**config.mk**
```make
export PLATFORM = ihp-sg13g2
export DESIGN_NAME = program_counter
export DESIGN_NICKNAME = d
export VERILOG_FILES = /design/src/rtl/program_counter.sv
export SDC_FILE = /design/constraint.sdc
export NUM_CORES = 1
export LEC_CHECK = 0
export ABC_AREA = 1
export BUFFER_PORTS_ARGS = -buffer_cell sg13g2_buf_4
export CAP_MARGIN = 5
export CORE_AREA = 22 22 96 99
export DETAILED_ROUTE_END_ITERATION = 6
export DIE_AREA = 0 0 118 121
export PLACE_DENSITY = 0.86
export SLEW_MARGIN = 20
export SYNTH_ARGS = -nofsm -noshare
export SYNTH_HDL_FRONTEND = slang
export SYNTH_SLANG_ARGS = --single-unit
```
**constraint.sdc**
```tcl
create_clock -name clk -period 1.93 [get_ports clk]
set_clock_uncertainty 0.1 [all_clocks]
set_input_delay 0.193 -clock clk [delete_from_list [all_inputs] [get_ports clk]]
set_output_delay 0.193 -clock clk [all_outputs]
set_load 0.01 [all_outputs]
```
**src/rtl/program_counter.sv**
```systemverilog
// 16-bit 6502 program counter.
// Loads address bytes from the general register, increments after fetches,
// and applies signed relative branches with the extra page-cross fixup cycle.
module program_counter #(
    parameter logic [15:0] RESET_VALUE = 16'h0000
) (
    input  logic        clk,
    input  logic        reset,
    input  logic [7:0]  data_in,
    input  logic        load_lo,
    input  logic        load_hi,
    input  logic        inc,
    input  logic        branch,
    output logic [15:0] pc_out,
    output logic        busy,
    output logic        page_cross
);

    localparam logic STATE_IDLE  = 1'b0;
    localparam logic STATE_FIXUP = 1'b1;

    // dir_q: 0 = high byte +1, 1 = high byte -1
    logic        state_q, state_d;
    logic        dir_q, dir_d;
    logic [7:0]  pc_lo_q, pc_lo_d;
    logic [7:0]  pc_hi_q, pc_hi_d;
    logic [8:0]  lo_sum;
    logic [15:0] pc_plus_one;

    assign lo_sum      = {1'b0, pc_lo_q} + {1'b0, data_in};
    assign pc_plus_one = {pc_hi_q, pc_lo_q} + 16'd1;

    // Next-state: command decode in IDLE, high-byte adjust in FIXUP
    always_comb begin
        state_d = STATE_IDLE;
        dir_d   = dir_q;
        pc_lo_d = pc_lo_q;
        pc_hi_d = pc_hi_q;
        case (state_q)
            STATE_IDLE: begin
                if (load_lo || load_hi) begin
                    if (load_lo) pc_lo_d = data_in;
                    if (load_hi) pc_hi_d = data_in;
                end else if (branch) begin
                    pc_lo_d = lo_sum[7:0];
                    // Carry out on a forward offset, or no carry on a backward one,
                    // means the target lies in the neighbouring page.
                    if (!data_in[7] && lo_sum[8]) begin
                        state_d = STATE_FIXUP;
                        dir_d   = 1'b0;
                    end else if (data_in[7] && !lo_sum[8]) begin
                        state_d = STATE_FIXUP;
                        dir_d   = 1'b1;
                    end
                end else if (inc) begin
                    {pc_hi_d, pc_lo_d} = pc_plus_one;
                end
            end
            STATE_FIXUP: begin
                // Commands are ignored here; the sequencer holds them.
                pc_hi_d = dir_q ? (pc_hi_q - 8'd1) : (pc_hi_q + 8'd1);
                state_d = STATE_IDLE;
            end
            default: state_d = STATE_IDLE;
        endcase
    end

    // State registers with synchronous reset
    always_ff @(posedge clk) begin
        if (reset) begin
            state_q <= STATE_IDLE;
            dir_q   <= 1'b0;
            pc_lo_q <= RESET_VALUE[7:0];
            pc_hi_q <= RESET_VALUE[15:8];
        end else begin
            state_q <= state_d;
            dir_q   <= dir_d;
            pc_lo_q <= pc_lo_d;
            pc_hi_q <= pc_hi_d;
        end
    end

    assign pc_out     = {pc_hi_q, pc_lo_q};
    assign busy       = (state_q == STATE_FIXUP);
    assign page_cross = (state_q == STATE_FIXUP);

endmodule

```
**ihp-sg13g2_excerpts/config.mk**
```make
# Excerpt of ihp-sg13g2/config.mk
# The design's config.mk overrides what is set with ?=.
export DONT_USE_CELLS += \
sg13g2_lgcp_1 \
sg13g2_sighold \
sg13g2_slgcp_1 \
sg13g2_dfrbp_2
export MIN_ROUTING_LAYER    ?= Metal2
export MAX_ROUTING_LAYER    ?= Metal5
```
**ihp-sg13g2_excerpts/tech.lef**
```lef
# Excerpt of ihp-sg13g2/lef/sg13g2_tech.lef
LAYER Metal2
  TYPE ROUTING ;
  DIRECTION VERTICAL ;
  PITCH 0.48 ;
  WIDTH 0.20 ;
END Metal2
LAYER Metal3
  TYPE ROUTING ;
  DIRECTION HORIZONTAL ;
  PITCH 0.42 ;
  WIDTH 0.20 ;
END Metal3
LAYER Metal4
  TYPE ROUTING ;
  DIRECTION VERTICAL ;
  PITCH 0.48 ;
  WIDTH 0.20 ;
END Metal4
LAYER Metal5
  TYPE ROUTING ;
  DIRECTION HORIZONTAL ;
  PITCH 0.42 ;
  WIDTH 0.20 ;
END Metal5
# Excerpt of ihp-sg13g2/lef/sg13g2_stdcell.lef
SITE CoreSite
  CLASS CORE ;
  SIZE 0.48 BY 3.78 ;
END CoreSite
```
**ihp-sg13g2_excerpts/setRC.tcl**
```tcl
# Excerpt of ihp-sg13g2/setRC.tcl
# kohm/um and pF/um, for estimates until the routed wires are extracted.
set_layer_rc -layer Metal2 -resistance 2.53519E-03 -capacitance 1.69121E-04
set_layer_rc -layer Metal3 -resistance 1.54329E-03 -capacitance 1.82832E-04
set_layer_rc -layer Metal4 -resistance 6.31424E-04 -capacitance 1.66454E-04
set_layer_rc -layer Metal5 -resistance 6.84051E-04 -capacitance 8.57431E-05
set_wire_rc -signal -resistance 2.07259E-03 -capacitance 1.73072E-04
set_wire_rc -clock -resistance 2.48603E-03 -capacitance 1.44812E-04
```
**ihp-sg13g2_excerpts/cells.lib**
```liberty
/* Excerpt of the cell library that the flow read, with its values unchanged. Cells: for some kinds
   of gate, the type with the most total area after synthesis of run 1. Some cells of the worst
   setup path after layout of run 1 are included. Delay tables are given for some arcs of that path,
   cut to the rows and columns near its slews and loads. Further tables are examples, with their
   first few index points only. Everything else is left out. */
/* ihp-sg13g2/lib/sg13g2_stdcell_typ_1p20V_25C.lib */
library (sg13g2_stdcell_typ_1p20V_25C) {
  delay_model : table_lookup;
  capacitive_load_unit (1,pf);
  leakage_power_unit : "1pW";
  time_unit : "1ns";
  voltage_unit : "1V";
  nom_temperature : 25;
  nom_voltage : 1.2;
  operating_conditions (sg13g2_stdcell_typ_1p20V_25C) {
    process : 1;
    temperature : 25;
    voltage : 1.2;
  }
  power_lut_template (POWER_7x7ds1) {
    variable_1 : input_transition_time;
    variable_2 : total_output_net_capacitance;
  }
  lu_table_template (TIMING_DELAY_7x7ds1) {
    variable_1 : input_net_transition;
    variable_2 : total_output_net_capacitance;
  }
  power_lut_template (passive_POWER_7x1ds1) {
    variable_1 : input_transition_time;
  }
  cell (sg13g2_a21oi_1) {
    area : 9.072;
    cell_leakage_power : 114.477;
    pin (Y) {
      direction : "output";
      function : "!((A1*A2)+B1)";
    }
    pin (A1) {
      direction : "input";
      capacitance : 0.00301392;
    }
    pin (A2) {
      direction : "input";
      capacitance : 0.00304949;
    }
    pin (B1) {
      direction : "input";
      capacitance : 0.00287829;
    }
  }
  cell (sg13g2_a21oi_2) {
    area : 14.5152;
    pin (Y) {
      direction : "output";
      function : "!((A1*A2)+B1)";
      timing () {
        related_pin : "A1";
        timing_sense : negative_unate;
        timing_type : combinational;
        cell_fall (TIMING_DELAY_7x7ds1) {
          index_1 ("0.0186, 0.0966");
          index_2 ("0.001, 0.0468");
          values ( \
            "0.0360945, 0.133629", \
            "0.0637239, 0.17566" \
          );
        }
      }
    }
    pin (A1) {
      direction : "input";
      capacitance : 0.00581304;
    }
    pin (A2) {
      direction : "input";
      capacitance : 0.00608028;
    }
    pin (B1) {
      direction : "input";
      capacitance : 0.00564011;
    }
  }
  cell (sg13g2_buf_1) {
    area : 7.2576;
    pin (X) {
      direction : "output";
      function : "A";
      timing () {
        related_pin : "A";
        timing_sense : positive_unate;
        timing_type : combinational;
        cell_rise (TIMING_DELAY_7x7ds1) {
          index_1 ("0.0186, 0.0966, 0.174, 0.3294");
          index_2 ("0.001, 0.0234, 0.039");
          values ( \
            "0.0497009, 0.115315, 0.158891", \
            "0.0829743, 0.149228, 0.192875", \
            "0.103788, 0.170779, 0.214343", \
            "0.132908, 0.202704, 0.246186" \
          );
        }
      }
    }
    pin (A) {
      direction : "input";
      capacitance : 0.00226339;
    }
  }
  cell (sg13g2_dfrbpq_1) {
    area : 48.9888;
    cell_leakage_power : 510.516;
    pin (Q) {
      direction : "output";
      function : "IQ";
    }
    pin (CLK) {
      direction : "input";
      capacitance : 0.00276968;
      internal_power () {
        rise_power (passive_POWER_7x1ds1) {
          index_1 ("0.0186, 0.0966, 0.174");
          values ( \
            "0.0110468, 0.0106605, 0.0106869" \
          );
        }
      }
    }
    pin (D) {
      direction : "input";
      capacitance : 0.00141962;
    }
    pin (RESET_B) {
      direction : "input";
      capacitance : 0.00508666;
    }
    ff (IQ,IQN) {
      clear : "RESET_B'";
      clocked_on : "CLK";
      next_state : "D";
    }
  }
  cell (sg13g2_dfrbpq_2) {
    area : 50.8032;
    pin (Q) {
      direction : "output";
      function : "IQ";
      timing () {
        related_pin : "CLK";
        timing_sense : non_unate;
        timing_type : rising_edge;
        cell_rise (TIMING_DELAY_7x7ds1) {
          index_1 ("0.0186, 0.0966, 0.174");
          index_2 ("0.001, 0.0468, 0.078");
          values ( \
            "0.167479, 0.239245, 0.282804", \
            "0.205028, 0.276785, 0.320311", \
            "0.230715, 0.302456, 0.345941" \
          );
        }
      }
    }
    pin (CLK) {
      direction : "input";
      capacitance : 0.00277906;
    }
    pin (D) {
      direction : "input";
      capacitance : 0.00142328;
    }
    pin (RESET_B) {
      direction : "input";
      capacitance : 0.00513072;
    }
    ff (IQ,IQN) {
      clear : "RESET_B'";
      clocked_on : "CLK";
      next_state : "D";
    }
  }
  cell (sg13g2_inv_1) {
    area : 5.4432;
    cell_leakage_power : 63.0032;
    pin (Y) {
      direction : "output";
      function : "!(A)";
    }
    pin (A) {
      direction : "input";
      capacitance : 0.00286745;
    }
  }
  cell (sg13g2_nand2_1) {
    area : 7.2576;
    cell_leakage_power : 81.2456;
    pin (Y) {
      direction : "output";
      function : "!(A*B)";
      internal_power () {
        related_pin : "B";
        rise_power (POWER_7x7ds1) {
          index_1 ("0.0186, 0.0966, 0.174");
          index_2 ("0.001, 0.0234");
          values ( \
            "0.00191815, 0.00206323", \
            "0.00176814, 0.00192937", \
            "0.00188254, 0.00186873" \
          );
        }
      }
    }
    pin (A) {
      direction : "input";
      capacitance : 0.00288593;
    }
    pin (B) {
      direction : "input";
      capacitance : 0.00297812;
    }
  }
  cell (sg13g2_nand2_2) {
    area : 10.8864;
    pin (Y) {
      direction : "output";
      function : "!(A*B)";
      timing () {
        related_pin : "B";
        timing_sense : negative_unate;
        timing_type : combinational;
        cell_fall (TIMING_DELAY_7x7ds1) {
          index_1 ("0.0186, 0.0966");
          index_2 ("0.001, 0.0468");
          values ( \
            "0.0335398, 0.133185", \
            "0.0573555, 0.170153" \
          );
        }
      }
    }
    pin (A) {
      direction : "input";
      capacitance : 0.00559162;
    }
    pin (B) {
      direction : "input";
      capacitance : 0.00571313;
    }
  }
  cell (sg13g2_nand4_1) {
    area : 10.8864;
    pin (Y) {
      direction : "output";
      function : "!(A*B*C*D)";
      timing () {
        related_pin : "D";
        timing_sense : negative_unate;
        timing_type : combinational;
        cell_fall (TIMING_DELAY_7x7ds1) {
          index_1 ("0.0186, 0.0966, 0.174");
          index_2 ("0.001, 0.0234");
          values ( \
            "0.0829563, 0.26089", \
            "0.108794, 0.289985", \
            "0.1265, 0.313436" \
          );
        }
      }
    }
    pin (A) {
      direction : "input";
      capacitance : 0.00287103;
    }
    pin (B) {
      direction : "input";
      capacitance : 0.00301034;
    }
    pin (C) {
      direction : "input";
      capacitance : 0.00302907;
    }
    pin (D) {
      direction : "input";
      capacitance : 0.00299934;
    }
  }
  cell (sg13g2_nor3_2) {
    area : 16.3296;
    pin (Y) {
      direction : "output";
      function : "!(A+B+C)";
      timing () {
        related_pin : "B";
        timing_sense : negative_unate;
        timing_type : combinational;
        cell_rise (TIMING_DELAY_7x7ds1) {
          index_1 ("0.0966, 0.174, 0.3294");
          index_2 ("0.001, 0.0468");
          values ( \
            "0.0892436, 0.298488", \
            "0.103805, 0.324675", \
            "0.121817, 0.374676" \
          );
        }
      }
    }
    pin (A) {
      direction : "input";
      capacitance : 0.00575969;
    }
    pin (B) {
      direction : "input";
      capacitance : 0.0057518;
    }
    pin (C) {
      direction : "input";
      capacitance : 0.00557185;
    }
  }
  cell (sg13g2_o21ai_1) {
    area : 9.072;
    cell_leakage_power : 126.64;
    pin (Y) {
      direction : "output";
      function : "!((A1+A2)*B1)";
    }
    pin (A1) {
      direction : "input";
      capacitance : 0.00337155;
    }
    pin (A2) {
      direction : "input";
      capacitance : 0.0033406;
    }
    pin (B1) {
      direction : "input";
      capacitance : 0.00320963;
    }
  }
}
```
# After elaboration in Yosys (flattened, before gate mapping)
# Index checks and enable logic that the tools add are counted.
# word_totals
regBits,18
inputBits,14
output_inout_bits,18
elab_cells,41
# classes
add_sub_neg,4
n_eq_ne,4
muxes,17
bitwise_logic,2
n_reduce_logical,10
# ops
op,count
8-bit two-way mux,9
"16-bit by 1-bit adder with 16-bit output, second input constant",1
8-bit case mux with 2 select lines,1
8-bit by 8-bit adder with 9-bit output,1
"3-bit != test, second input constant",3
"8-bit by 1-bit adder with 8-bit output, second input constant",1
"8-bit by 1-bit subtractor with 8-bit output, second input constant",1
1-bit two-way mux,6
3-bit AND reduction,2
4-bit AND reduction,1
3-bit nonzero test,1
1-bit logical AND,2
1-bit logical NOT,2
"2-bit != test, second input constant",1
1-bit inverter,2
1-bit case mux with 2 select lines,1
2-bit nonzero test,1
1-bit logical OR,1

# Logic depth before layout (Yosys ltp)
# Gate-level depths: netlist of run 1.
# depth
word_depth,8
depth_mapped,16
mapped_depth_nobuf,16

# Worst setup path after synthesis of run 1
# OpenSTA, ideal clock, no wires.
# synth_timing
kind,reg-to-reg
from,reg pc_lo_q[1]
to,reg pc_hi_q[6]
setup_ps,122
arrival_time_ps,1472
t_required_ps,1708
path_slack_ps,235
path_stages_with_launch,13
n_path_buf,0
period_less_slack_ps,1695
path_cell_list,dfrbpq_1 > nand2_2 > nor3_2 > nand4_1 > nor3_2 > nand4_1 > nor3_2 > inv_1 > nand2_1 > nand3_1 > o21ai_1 > nand2_2 > a21oi_2
# synth_via
elab_chain_cells,5
# synth_rtl
element,line,text
"start, declared",25,"logic [7:0] pc_lo_q, pc_lo_d;"
"start signal, assigned",73,pc_lo_q <= RESET_VALUE[7:0];
"start signal, assigned",78,pc_lo_q <= pc_lo_d;
16-bit by 1-bit adder with 16-bit output,31,"assign pc_plus_one = {pc_hi_q, pc_lo_q} + 16'd1;"
8-bit two-way mux,55,end else if (inc) begin
8-bit two-way mux,44,end else if (branch) begin
8-bit two-way mux,41,if (load_lo || load_hi) begin
8-bit case mux with 2 select lines,39,case (state_q)
"end signal, assigned",74,pc_hi_q <= RESET_VALUE[15:8];
"end signal, assigned",79,pc_hi_q <= pc_hi_d;
"end, declared",26,"logic [7:0] pc_hi_q, pc_hi_d;"
# Every way passes these cells. The select of a mux whose other input is x is not followed.
# A chain may end at the register's enable or synchronous reset.

# Worst setup path in the final report of run 1
# layout_timing
from,reg pc_lo_q[1]
to,reg pc_hi_q[7]
# Same word-level chain as after synthesis.

# The excerpt's cells in the synthesized netlist of run 1
# synth_cells_by_type
cell_type,count,area_um2
dfrbpq_1,18,881.8
nand2_1,51,370.1
a21oi_1,40,362.9
o21ai_1,33,299.4
inv_1,33,179.6
nor3_2,3,49.0
buf_1,6,43.5
nand2_2,3,32.7
nand4_1,3,32.7
a21oi_2,2,29.0
other types (19),76,807.3
total,268,3088.0

# Cell delays on the worst setup path of the routed design of run 1
# With extracted wires. A load is pins plus wire; the timer also models wire resistance, so a delay can differ from the table's value at that load.
# layout_launch
kind,reg-to-reg
launch_clock_arrival_ns,0.1854
# layout_arcs
cell_type,pins,edges,input_wire_delay_ns,input_slew_ns,fanout,output_load_pF,arc_delay_ns
dfrbpq_2,CLK to Q,rise to rise,0.0000,0.0392,6,0.0302,0.2230
nand2_2,B to Y,rise to fall,0.0001,0.0721,3,0.0137,0.0799
nor3_2,C to Y,fall to rise,0.0001,0.0575,4,0.0150,0.1221
nand4_1,C to Y,rise to fall,0.0001,0.1283,2,0.0112,0.1963
nor3_2,B to Y,fall to rise,0.0001,0.1640,5,0.0182,0.1840
nand4_1,D to Y,rise to fall,0.0001,0.1541,4,0.0172,0.2564
nor3_2,B to Y,fall to rise,0.0002,0.2250,3,0.0106,0.1580
buf_1,A to X,rise to rise,0.0001,0.1197,1,0.0036,0.0970
nand3_1,A to Y,rise to fall,0.0000,0.0286,1,0.0060,0.0782
nand3_1,B to Y,fall to rise,0.0000,0.0854,1,0.0061,0.0708
nand2_1,A to Y,rise to fall,0.0001,0.0527,1,0.0071,0.0679
nand2_2,A to Y,fall to rise,0.0000,0.0562,1,0.0075,0.0404
a21oi_2,A1 to Y,rise to fall,0.0001,0.0400,1,0.0019,0.0456
# layout_path_end
arrival_time_ns,1.8062
t_required_ns,1.9070
path_slack_ns,0.1008

==> run metrics, run 1 <==
status=complete, no violations; worst-margin pin slew=0.233 ns; fraction of layout cells with a size suffix above 1=0.153; Global Route Metal2 Usage=0.186; hold buffers post-CTS=0; DRT Pass-1 Iters=4; crit path launch type=flip-flop; largest net degree at the start of global routing=9; most common cell in the netlist=nand2_1; Most Crowded Layer GR=Metal2; period utilisation layout=0.948; Synth top cells by count=nand2_1 (51), a21oi_1 (40), inv_1 (33), o21ai_1 (33), nand3_1 (21); initial core utilization=0.553; TritonCTS clock tree=built; synthesized flop and latch total=18; # IOs=32; FP Rows=20; drt via density=5.82; Metal3 Usage GRT=0.0936; WL/cell=20.3 um; chip height=121 um; CP Max Fanout=6; Metal4 GRT Util=0.00209; clock latency on the worst-skew pair=0.19 ns; post-route cell area=3790 um^2; htree depth=2; DRC=0; GRT overflow=0; Ys Warns=1; PD cells=261 nW/um^2; Layout area overhead=22.9%; max-fanout violation count=0; die area=14,300 um^2; IO Port Bufs=31; Slew HR=0.907; FMAX=0.547 GHz; routability cong.=0.535; Post-DRT Antenna Nets=0; CP Data Required Time=1.91 ns; Clk pin slew, worst setup/hold paths=0.04 ns; initial antenna violation count=0; Setup crit end kind=flip-flop; Unique masters post-synth=29; Root Buffer=buf_4; num tapcells=0; Hold Fails Final Rpt=0; data arrival time of the worst path=1.81 ns; routed wire length=6.76 mm; Netlist Area Pre-Place=3090 um^2; DR vias=1,937; per-instance average area after synthesis=11.5 um^2; Period minus WS final=1.83 ns; largest vdd supply drop=2.78 mV; Setup Crit Path Kind=flip-flop to flip-flop; deepest clock path buffer count=2; sequential share of the synthesized area=0.286; number of global-route vias before repair=1,759; DP Area=3670 um^2; Pleak=129 nW; final hold slack=0.0438 ns; setup violators final=0; ANT cells=0; total negative slack=0 ns; most area-consuming cells after synthesis=dfrbpq_1 (29%), nand2_1 (12%), a21oi_1 (12%); # clock sinks=18; Synth Instances=268; largest area contributor in the netlist=dfrbpq_1; Initial DRC Count=205; total core area=5590 um^2; global-route wire length before repair=10.6 mm; CTS Buf Count=5; Final nets=347; Hold WC Path Type=input pin to flip-flop; Final HPWL DP=5.38 mm; max_cap viols=0; Final Max Tran Viols=0; Die W=118 um; top cell type's share of synthesized area=0.286; top_reg_cell synth=dfrbpq_1; total track usage=0.0669
per-stage QoR:
step / cells / util / power [mW] / setup WS, ns
finish: 333 / 0.679 / 0.990 / 0.101
global route: 333 / 0.679 / 1.04 / -0.0463
CTS: 328 / 0.671 / 0.990 / 0.148
detailed placement: 321 / 0.656 / 0.796 / 0.167
global placement: 321 / 0.656 / 0.791 / 0.205
floorplan: 285 / - / 0.705 / 0.235
state kept, by name, summed over array words and instances (netlist names):
name     flops
pc_hi_q      8
pc_lo_q      8
busy         1
dir_q        1
cells in the final DEF (no fill, tap or decap):
cell type,instances
a21o_1,1
a21oi_1,40
a21oi_2,2
a221oi_1,1
a22oi_1,2
and2_1,2
and3_1,1
buf_1,19
buf_4,36
dfrbpq_1,14
dfrbpq_2,4
inv_1,35
inv_2,1
inv_4,1
nand2_1,51
nand2_2,3
nand2b_1,7
nand3_1,21
nand3b_1,2
nand4_1,3
nor2_1,7
nor2_2,1
nor2b_1,5
nor3_1,5
nor3_2,3
o21ai_1,33
tiehi,18
xnor2_1,8
xor2_1,7
what timing repair did:
action | in CTS | in global routing
gates resized for setup | 0 | 4
endpoints found under the setup margin | 0 | 3
setup buffers | 0 | 5
path summary, 6_finish.rpt:
kind              depth (start not counted)         end       start  slack, ns
setup / recovery                         12  pc_hi_q[7]  pc_lo_q[1]       0.10
hold reg to reg                           2  pc_lo_q[2]  pc_lo_q[2]       0.27
setup reg to reg                         12  pc_hi_q[7]  pc_lo_q[1]       0.10
hold / removal                            2        busy       reset       0.04
worst max-delay path, cell delays in order (launching register included):
cell	delay, ns
dfrbpq_2	0.22
nand2_2	0.08
nor3_2	0.12
nand4_1	0.20
nor3_2	0.18
nand4_1	0.26
nor3_2	0.16
buf_1	0.10
nand3_1	0.08
nand3_1	0.07
nand2_1	0.07
nand2_2	0.04
a21oi_2	0.05
per-layer routing:
layer   up-vias  wire length [um]
Metal5        -                 0
Metal4        0               354
Metal3       66              2780
Metal2      854              3630
Metal1     1017                 -
power breakdown:
group	switching, mW	internal [mW]	total [mW]
Clock	0.0954	0.0984	0.194
Sequential	0.0304	0.540	0.571
Combinational	0.125	0.100	0.225
cells by family (layout without fill, tap and decap cells):
group | after synthesis | in the layout | share of synthesized area
buf+inv | 44 | 92 | 0.0952
other cells | 1 | 18 | 0.00235
xor+xnor | 15 | 15 | 0.0705
simple gates | 111 | 111 | 0.307
compound gates | 79 | 79 | 0.240
flops | 18 | 18 | 0.286
cell type report:
class | instances | area, um^2
clock inverters | 2 | 10.9
inverters | 35 | 198
repair buffers | 50 | 588
flip-flops and latches | 18 | 889
tie cells | 18 | 131
fillers | 318 | 1790
clock buffers | 5 | 72.6
multi-input cells | 205 | 1910
(Power assumes the default switching activity.)
==> run 2: changes to the inputs <==
--- a/config.mk
+++ b/config.mk
@@ -8,9 +8,9 @@
 export ABC_AREA = 1
 export BUFFER_PORTS_ARGS = -buffer_cell sg13g2_buf_4
 export CAP_MARGIN = 5
-export CORE_AREA = 22 22 96 99
+export CORE_AREA = 18 18 92 95
 export DETAILED_ROUTE_END_ITERATION = 6
-export DIE_AREA = 0 0 118 121
+export DIE_AREA = 0 0 110 113
 export PLACE_DENSITY = 0.86
 export SLEW_MARGIN = 20
 export SYNTH_ARGS = -nofsm -noshare
==> run metrics, run 2 (synthesis results as in run 1) <==
Final HPWL DP=5.25 mm; pre-CTS setup slack=0.136 ns; Hold WC Path Type=input pin to flip-flop; DP Area=3670 um^2; ANT cells=0; # IOs=32; Hold Fails Final Rpt=0; Setup crit end kind=flip-flop; DR vias=1,913; IO Port Bufs=31; TritonCTS clock tree=built; Internal=0.737 mW; Slew HR=0.901; worst hold start=reset; final core occ=0.679; max-fanout violation count=0; Metal4 wire length=340 um; largest vdd supply drop=2.02 mV; worst-margin pin slew=0.248 ns; global-route wire length before repair=10.9 mm; Clk pin slew, worst setup/hold paths=0.04 ns; period utilisation layout=0.926; FMAX=0.560 GHz; die area=12,400 um^2; switch share=0.260; data arrival time of the worst path=1.76 ns; GRT overflow=0; hold buffers post-CTS=0; crit path from=pc_lo_q[1]; Metal2 Wirelength=3.59 mm; Initial DRC Count=120; sequential share of power=0.570; DRC=0; deepest clock path buffer count=2; htree depth=2; clock latency on the worst-skew pair=0.20 ns; CP Max Fanout=6; biggest regs=pc_hi_q (8), pc_lo_q (8); total core area=5550 um^2; routed wire length=6.62 mm; Setup Crit Path Kind=flip-flop to flip-flop; Root Buffer=buf_4; CP Data Required Time=1.90 ns; initial core utilization=0.556; combinational share of power=0.226; Metal3 WL=2.69 mm; number of global-route vias before repair=1,820; status=complete, no violations; fraction of layout cells with a size suffix above 1=0.148; DRT Pass-1 Iters=4; Layout area overhead=22.2%; RSZ-0062 raised after global routing=yes; Die W=110 um; PnR worst setup slack=0.143 ns; drt via density=5.80; net switching power=0.259 mW; WL/cell=20.1 um; chip height=113 um; Post-DRT Antenna Nets=0; total track usage=0.0775; Period minus WS final=1.79 ns; CTS Buf Count=5; crit path launch type=flip-flop; routability cong.=0.474; most frequent cells in the layout=nand2_1 (51), a21oi_1 (39), buf_4 (36), inv_1 (35), o21ai_1 (33); largest net degree at the start of global routing=9; initial antenna violation count=0; Pleak=128 nW; # clock sinks=18; leading cell type in the layout, fill and taps excluded=nand2_1; PD cells=264 nW/um^2; num tapcells=0; reg2reg start=pc_lo_q[1]; Clock power frac=0.205; setup violators final=0; Final Max Tran Viols=0; total negative slack=0 ns; max_cap viols=0; Final nets=344; post-route cell area=3770 um^2; FP Rows=20
[run 2: cell types whose count changed in the layout (fill, tap and decap cells not counted)]
cell and change:
a21oi_1 -1, a21oi_2 +1, buf_1 -4, buf_2 +1
dfrbpq_1 +4, dfrbpq_2 -4
[run 2: power groups by stage]
stage / combinational [mW] / sequential (mW) / clock [mW]
2_1_floorplan: 0.133 / 0.572 / 0
3_3_place_gp: 0.215 / 0.572 / 0
3_5_place_dp: 0.221 / 0.573 / 0
4_1_cts: 0.223 / 0.567 / 0.208
5_1_grt: 0.251 / 0.570 / 0.219
6_report: 0.225 / 0.567 / 0.204
[run 2: area by class of cell]
type,instances,area (um^2)
Multi-Input combinational cell,205,1910
Timing Repair Buffer,47,568
Clock buffer,5,72.6
Fill cell,305,1780
Sequential cell,18,882
Clock inverter,2,10.9
Inverter,35,198
Tie cell,18,131
[run 2: routing by layer]
layer   GRT usage  share of wire  vias to the layer above
Metal1          -              -                     1012
Metal2      0.216           0.54                      830
Metal3      0.110           0.41                       71
Metal4    0.00162          0.051                        0
Metal5          0              0                        -
[run 2: path summary, 6_finish.rpt]
path | end | slack (ns) | cells after the start
max | pc_hi_q[7] | 0.14 | 13
max reg2reg | pc_hi_q[7] | 0.14 | 13
min reg2reg | pc_hi_q[3] | 0.30 | 2
min | dir_q | 0.05 | 2
[run 2: stage by stage]
step	power [mW]	instances	hold WS, ns
4_1_cts	0.997	328	0.0398
6_report	0.996	330	0.0474
5_1_grt	1.04	330	0.0340
2_1_floorplan	0.705	285	0.146
3_3_place_gp	0.787	321	0.248
3_5_place_dp	0.794	321	0.246
[run 2: worst max-delay path, stage by stage (launching register included)]
cell and delay [ns]:
dfrbpq_1 0.25, nand2_2 0.10, nor3_2 0.14, nand4_1 0.23, nor3_2 0.13, nand4_1 0.11
buf_2 0.12, nor3_2 0.11, nand2_1 0.10, nand2_1 0.06, nand3_1 0.07, nand2_1 0.06
nand2_2 0.05, a21oi_2 0.05
[run 2: repair_timing]
action | 4_1_cts | 5_1_grt
endpoints found under the setup margin | 0 | 5
endpoints found under the hold margin | 0 | 0
setup buffers | 0 | 2
gates resized for setup | 0 | 1
==> run 3: changes to the inputs <==
--- a/config.mk
+++ b/config.mk
@@ -8,10 +8,10 @@
 export ABC_AREA = 1
 export BUFFER_PORTS_ARGS = -buffer_cell sg13g2_buf_4
 export CAP_MARGIN = 5
-export CORE_AREA = 18 18 92 95
+export CORE_AREA = 18 18 97 100
 export DETAILED_ROUTE_END_ITERATION = 6
-export DIE_AREA = 0 0 110 113
-export PLACE_DENSITY = 0.86
+export DIE_AREA = 0 0 115 118
+export PLACE_DENSITY = 0.8
 export SLEW_MARGIN = 20
 export SYNTH_ARGS = -nofsm -noshare
 export SYNTH_HDL_FRONTEND = slang
==> constraint.sdc (replaced) <==
create_clock -name clk -period 1.51 [get_ports clk]
set_clock_uncertainty 0.1 [all_clocks]
set_input_delay 0.151 -clock clk [delete_from_list [all_inputs] [get_ports clk]]
set_output_delay 0.151 -clock clk [all_outputs]
set_load 0.01 [all_outputs]
==> run metrics, run 3 (synthesis results as in run 1) <==
final cell count without fillers=366; CP Max Fanout=2; setup violators final=9; worst-margin pin slew=0.238 ns; total track usage=0.0759; # IOs=32; CP top delay family=simple AND/OR/NAND/NOR gates; DRC=0; Final nets=380; Hold Fails Final Rpt=0; Setup Crit Path Kind=flip-flop to flip-flop; num tapcells=0; clock latency on the worst-skew pair=0.19 ns; global-route wire length before repair=11.5 mm; max-fanout violation count=0; Clk pin slew, worst setup/hold paths=0.04 ns; deepest clock path buffer count=2; FP Rows=21; Post-DRT Antenna Nets=0; r2r setup slk=-0.14 ns; placed cells=350; worst hold start=data_in[1]; DP Area=3890 um^2; TritonCTS clock tree=built; Buffers & Inverters on Critical Path=4; Period minus WS final=1.65 ns; biggest regs=pc_hi_q (8), pc_lo_q (8); leading cell type in the layout, fill and taps excluded=buf_1; CP Data Required Time=1.49 ns; routability cong.=0.460; CTS Buf Count=5; Slew HR=0.905; critical path's slowest cell=dfrbpq_2; initial core utilization=0.494; Final HPWL DP=5.72 mm; data arrival time of the worst path=1.63 ns; number of global-route vias before repair=1,985; GRT overflow=0; PD cells=317 nW/um^2; status=finished with violations; largest net degree at the start of global routing=9; reg2reg start=pc_lo_q[1]; largest vdd supply drop=4.20 mV; Worst R2R End=pc_hi_q[3]; Layout area overhead=32.4%; most frequent cells in the layout=buf_1 (46), nand2_1 (45), a21oi_1 (38), buf_4 (36), inv_1 (34); ordered list of cells on the worst path=nand2_2 -> nor3_2 -> nand4_1 -> buf_2 -> nor3_2 -> nand4_1 -> buf_2 -> buf_2 -> buf_1 -> nand3_1 -> nand3_1 -> o21ai_1 -> a21oi_1; Setup crit end kind=flip-flop; reg2reg path depth=13; chip height=118 um; failing checks=negative setup slack; htree depth=2; Pleak=154 nW; IO Port Bufs=31; die area=13,600 um^2; routed wire length=7.13 mm; RSZ-0062 raised after global routing=yes; period utilisation layout=1.10; total core area=6250 um^2; ANT cells=0; # clock sinks=18; crit path launch type=flip-flop; PnR worst setup slack=-0.145 ns; DR vias=2,037; FMAX=0.604 GHz; WHS Endpoint=pc_lo_q[1]; DRT Pass-1 Iters=4; final core occ=0.654; drt via density=5.57; post-route cell area=4090 um^2; crit-path most repeated cell=buf_2; Hold WC Path Type=input pin to flip-flop; WL/cell=19.5 um; Final Max Tran Viols=0; Root Buffer=buf_4; final hold slack=0.0797 ns; Initial DRC Count=87; Worst path max stage delay=0.19 ns; initial antenna violation count=0; WHS Path Cells=3; fraction of layout cells with a size suffix above 1=0.180; Die W=115 um; max_cap viols=0
run 3: cell type report:
| cell class | instances | area [um^2] |
|---|---|---|
| tie | 18 | 131 |
| fill | 357 | 2160 |
| inverter | 35 | 200 |
| sequential | 18 | 889 |
| clock inverter | 2 | 10.9 |
| timing repair buffer | 83 | 846 |
| multi-input combinational | 205 | 1940 |
| clock buffer | 5 | 72.6 |
run 3: worst max-delay path by stage:
| stage | cells after the start | start | end |
|---|---|---|---|
| after global placement | 17 | pc_lo_q[1] | pc_lo_q[7] |
| after global routing | 14 | pc_lo_q[0] | pc_hi_q[5] |
| after CTS | 14 | pc_lo_q[1] | pc_hi_q[5] |
| final | 13 | pc_lo_q[1] | pc_hi_q[3] |
| after floorplan | 12 | pc_lo_q[1] | pc_hi_q[6] |
| after detailed placement | 14 | pc_lo_q[1] | pc_hi_q[5] |
run 3: per-stage QoR:
step | TNS [ns] | power [mW] | worst slack, ns
2_1_floorplan | -0.511 | 0.904 | -0.177
3_3_place_gp | -0.202 | 1.03 | -0.0812
3_5_place_dp | -0.636 | 1.04 | -0.0929
4_1_cts | -0.604 | 1.30 | -0.101
5_1_grt | -2.64 | 1.37 | -0.283
6_report | -0.931 | 1.30 | -0.145
run 3: power breakdown:
group          internal (mW)  switching, mW
registers              0.690         0.0251
logic                  0.146          0.183
clock network          0.126          0.127
total                  0.962          0.336
run 3: worst register-to-register path: stages, from the launching register on:
cell and delay (ns):
dfrbpq_2 0.19, nand2_2 0.06, nor3_2 0.11, nand4_1 0.17, buf_2 0.12, nor3_2 0.08
nand4_1 0.17, buf_2 0.13, buf_2 0.08, buf_1 0.06, nand3_1 0.04, nand3_1 0.08
o21ai_1 0.06, a21oi_1 0.07
run 3: metal layers:
layer   up-vias  wire (um)  track usage
Metal1     1085          -            -
Metal2      891       3950        0.201
Metal3       61       2830        0.110
Metal4        0        346      0.00102
Metal5        -          0            0
run 3: repair_timing:
item | 4_1_cts | 5_1_grt
setup endpoints to repair | 9 | 14
hold buffers | 1 | 0
gates resized for setup | 3 | 9
pin swaps | 1 | 6
setup buffers | 11 | 3
endpoints found under the hold margin | 2 | 0
cloned | 0 | 0
